--- src/rtl/mbist_rd_pipe.sv ---
// ---------------------------------------------------------------------------
// mbist_rd_pipe
// Delays the {valid, addr} tag of each issued read by RD_LAT cycles so the
// tag emerges on the same cycle the memory returns the matching data.
//
// Ports:
//   clk       clock
//   clr_n     synchronous active-low clear of the valid bits
//   rd_vld    a read is being issued this cycle
//   rd_addr   address of the issued read
//   cmp_vld   tag emerging from the pipe is valid
//   cmp_addr  address carried by the emerging tag
//   pipe_busy at least one valid tag is still in flight
// ---------------------------------------------------------------------------
module mbist_rd_pipe #(
  parameter int ADDR_W = 8,
  parameter int RD_LAT = 1
) (
  input  logic              clk,
  input  logic              clr_n,
  input  logic              rd_vld,
  input  logic [ADDR_W-1:0] rd_addr,
  output logic              cmp_vld,
  output logic [ADDR_W-1:0] cmp_addr,
  output logic              pipe_busy
);

  logic [RD_LAT-1:0] vld_q;
  logic [ADDR_W-1:0] addr_q [RD_LAT];

  always_ff @(posedge clk) begin
    if (!clr_n) begin
      vld_q <= '0;
    end else begin
      vld_q[0] <= rd_vld;
      for (int i = 1; i < RD_LAT; i++) begin
        vld_q[i] <= vld_q[i-1];
      end
    end
  end

  // NOTE: the address stages are a plain shift array with no reset; their
  // contents only matter when the matching valid bit is set, and the valid
  // bits are cleared above.
  always_ff @(posedge clk) begin
    addr_q[0] <= rd_addr;
    for (int i = 1; i < RD_LAT; i++) begin
      addr_q[i] <= addr_q[i-1];
    end
  end

  assign cmp_vld   = vld_q[RD_LAT-1];
  assign cmp_addr  = addr_q[RD_LAT-1];
  assign pipe_busy = |vld_q;

endmodule

--- config.mk ---
export PLATFORM = asap7
export DESIGN_NAME = mbist_rd_pipe
export DESIGN_NICKNAME = d
export VERILOG_FILES = /design/src/rtl/mbist_rd_pipe.sv
export SDC_FILE = /design/constraint.sdc
export NUM_CORES = 1
export LEC_CHECK = 0
export ABC_AREA = 1
export BUFFER_PORTS_ARGS = -buffer_cell BUFx2_ASAP7_75t_R
export CAP_MARGIN = 25
export CORE_AREA = 1 1 5.1 5.3
export CORNER = BC
export DETAILED_ROUTE_END_ITERATION = 10
export DIE_AREA = 0 0 6.1 6.3
export PLACE_DENSITY = 0.56
export SLEW_MARGIN = 10
export SYNTH_ARGS = -nofsm -noshare
export SYNTH_HDL_FRONTEND = slang
export SYNTH_SLANG_ARGS = --single-unit
export TNS_END_PERCENT = 30
--- constraint.sdc ---
# times in ps, capacitances in fF
create_clock -name clk -period 98 [get_ports clk]
set_input_delay 4.9 -clock clk [delete_from_list [all_inputs] [get_ports clk]]
set_output_delay 4.9 -clock clk [all_outputs]
set_load 10 [all_outputs]
==> results.cfg <==
[run_status]
run_status = complete, but fails checks
violations = setup timing

[hold_path]
holdCritPathClass = primary input to flip-flop
hold_depth = 3

[worst_setup_path]
endpoint_kind = output pin
critical_path_class = flip-flop to output pin
cp.required_ps = 93
path_depth = 2
cp_max_fo = 2
crit_family = flip-flops
start_kind = flip-flop
worst-path-buf-inv = 2
critPathMaxStageDelay_ps = 39
worstPathCellList = INVx2 > BUFx6f
arrival_ps = 94
slowest_stage = DFFHQNx1

[die]
core_sq_um = 16.4
chipHeight_microns = 6.30
rows = 15
fp.dieW_microns = 6.10
start_util_pct = 19.7
fp.dieArea_sq_um = 38.4
io_pins = 21

[routing]
wl_microns = 91
drt_iter0_markers = 2
drc_errors = 0
vias_per_cell = 3.31
wl_m2_microns = 30
ant_nets = 0
via_count = 331
route.m4.wl_microns = 21
wl_per_cell_microns = 0.910
first_pass_iters = 2
route.m3.wl_microns = 39

[power_and_ir_drop]
vdd_ir_drop_max_uv = 6310
powerDensity_mw_per_mm2 = 39100
total_power_uw = 332
leakagePower_nw = 4.81

[job]
drv_cap = 0

[yosys]
synth_seq_cells = 9
syn_area_sq_um = 3.24
synthesis.nets = 31
seq_area_frac_synth_pct = 81.1
netlist_top_cells_count = 9 x DFFHQNx1, 9 x INVx1, 1 x AND2x4, 1 x BUFx2
synth_top_area_share_pct = 81.1
yosysWarnings = 1
avgSynthCellArea_sq_um = 0.162
async_reset_ff_share_pct = 0
synthFlopType = DFFHQNx1
syn_inst = 20
synth_area_leaders = DFFHQNx1 81%, INVx1 12%, AND2x4 4.5%
synth_area_leader_cell = DFFHQNx1
ys_types = 4

[sta]
period_minus_slack_ps = 98.8
finalWorstSetupSlack_ps = -0.799
fin_crit_sh_pct = 101
max_clock_freq_mhz = 10100
slew_headroom_pct = 94.6
drv_slew = 0
setup_viol = 2
worst_pin_slew_ps = 17.2
finalHoldViolations = 0
rsz0062_at_grt = true

[clock_network]
cts_inserted_buffers = 3
htreeDepth = 1
cts_root_buffer = BUFx2
clockBufferDepth = 2
numClockSinks = 9
clk_transition_reported_paths_ps = 12
cts_tree = built

[global_route]
grt_use_total_pct = 3.31
grt_max_degree = 6
first_global_vias = 379
grt_overflow_total = 0
grt_pass1_wl_microns = 149

[placed_design]
place.gp.congestion = 0.475
place_inst = 69
place_ws_ps = 24.9
portBuffers = 20

[final_layout]
antenna_cells = 0
nets = 82
regArea_sq_um = 2.62
multi_input_area_sq_um = 0.146
drive_above_1_share_pct = 75.7
syn_to_final_growth_pct = 163
stdcell_count = 100
final.fill_count = 79
[cell type report]
class | count | area share [%]
timing repair buffer | 47 | 48.9
clock buffer | 4 | 3.43
tap | 30 | 10.3
inverter | 9 | 4.80
multi-input combinational | 1 | 1.72
sequential | 9 | 30.9
[layer usage]
| layer | GRT usage, % | share of wire (%) | up-vias |
|---|---|---|---|
| M1 | - | - | 149 |
| M2 | 4.82 | 33 | 153 |
| M3 | 6.35 | 43 | 27 |
| M4 | 4.01 | 23 | 2 |
| M5 | 1.31 | 1.1 | 0 |
| M6 | 0 | 0 | 0 |
| M7 | 0 | 0 | - |
[stage by stage]
step | hold slack [ps] | TNS, ps | instance area [sq um] | utilization (%)
finish | 1.54 | -1.53 | 8.50 | 51.8
global route | 0.392 | -16.7 | 8.50 | 51.8
CTS | 0.655 | -2.32 | 8.06 | 49.2
detailed placement | 6.71 | 0 | 5.51 | 33.6
global placement | 6.69 | 0 | 5.51 | 33.6
floorplan | -4.30 | 0 | 3.25 | -
[layout by cell type, fill, tap and decap left out]
cell / synthesis / layout
AND2x4: 1 / 1
INVx1: 9 / 8
INVx2: 0 / 1
BUFx6f: 0 / 10
DFFHQNx1: 9 / 9
BUFx2: 1 / 41
[final timing paths]
kind	startpoint	to	slack, ps
setup / recovery	cmp_vld	pipe_busy	-0.8
hold / removal	rd_vld	cmp_vld	2
[power breakdown]
part / total [mW] / switching [mW] / internal (mW)
logic: 0.0896 / 0.0438 / 0.0458
clock network: 0.100 / 0.0460 / 0.0539
registers: 0.142 / 0.00235 / 0.140
[logic make-up after synthesis]
logic type	after synthesis	share of synthesized area, %
buf+inv	10	14.4
simple gates	1	4.50
flops	9	81.1
[registers in the layout, summed over array words and instances (netlist names)]
| register | flops |
|---|---|
| addr_q | 8 |
| cmp_vld | 1 |
[what timing repair did]
action                                  in CTS  in global routing
endpoints found under the hold margin        9                  0
endpoints found under the setup margin      10                 10
hold buffers                                27                  0
resized for setup                           15                 15
pin swaps                                    0                  0
setup buffers                                0                  0
[tightest hold or removal path, cell delays in order]
cell and delay, ps:
BUFx2 11, AND2x4 13, BUFx2 12
No activity file was read; power rests on OpenSTA's default activity.
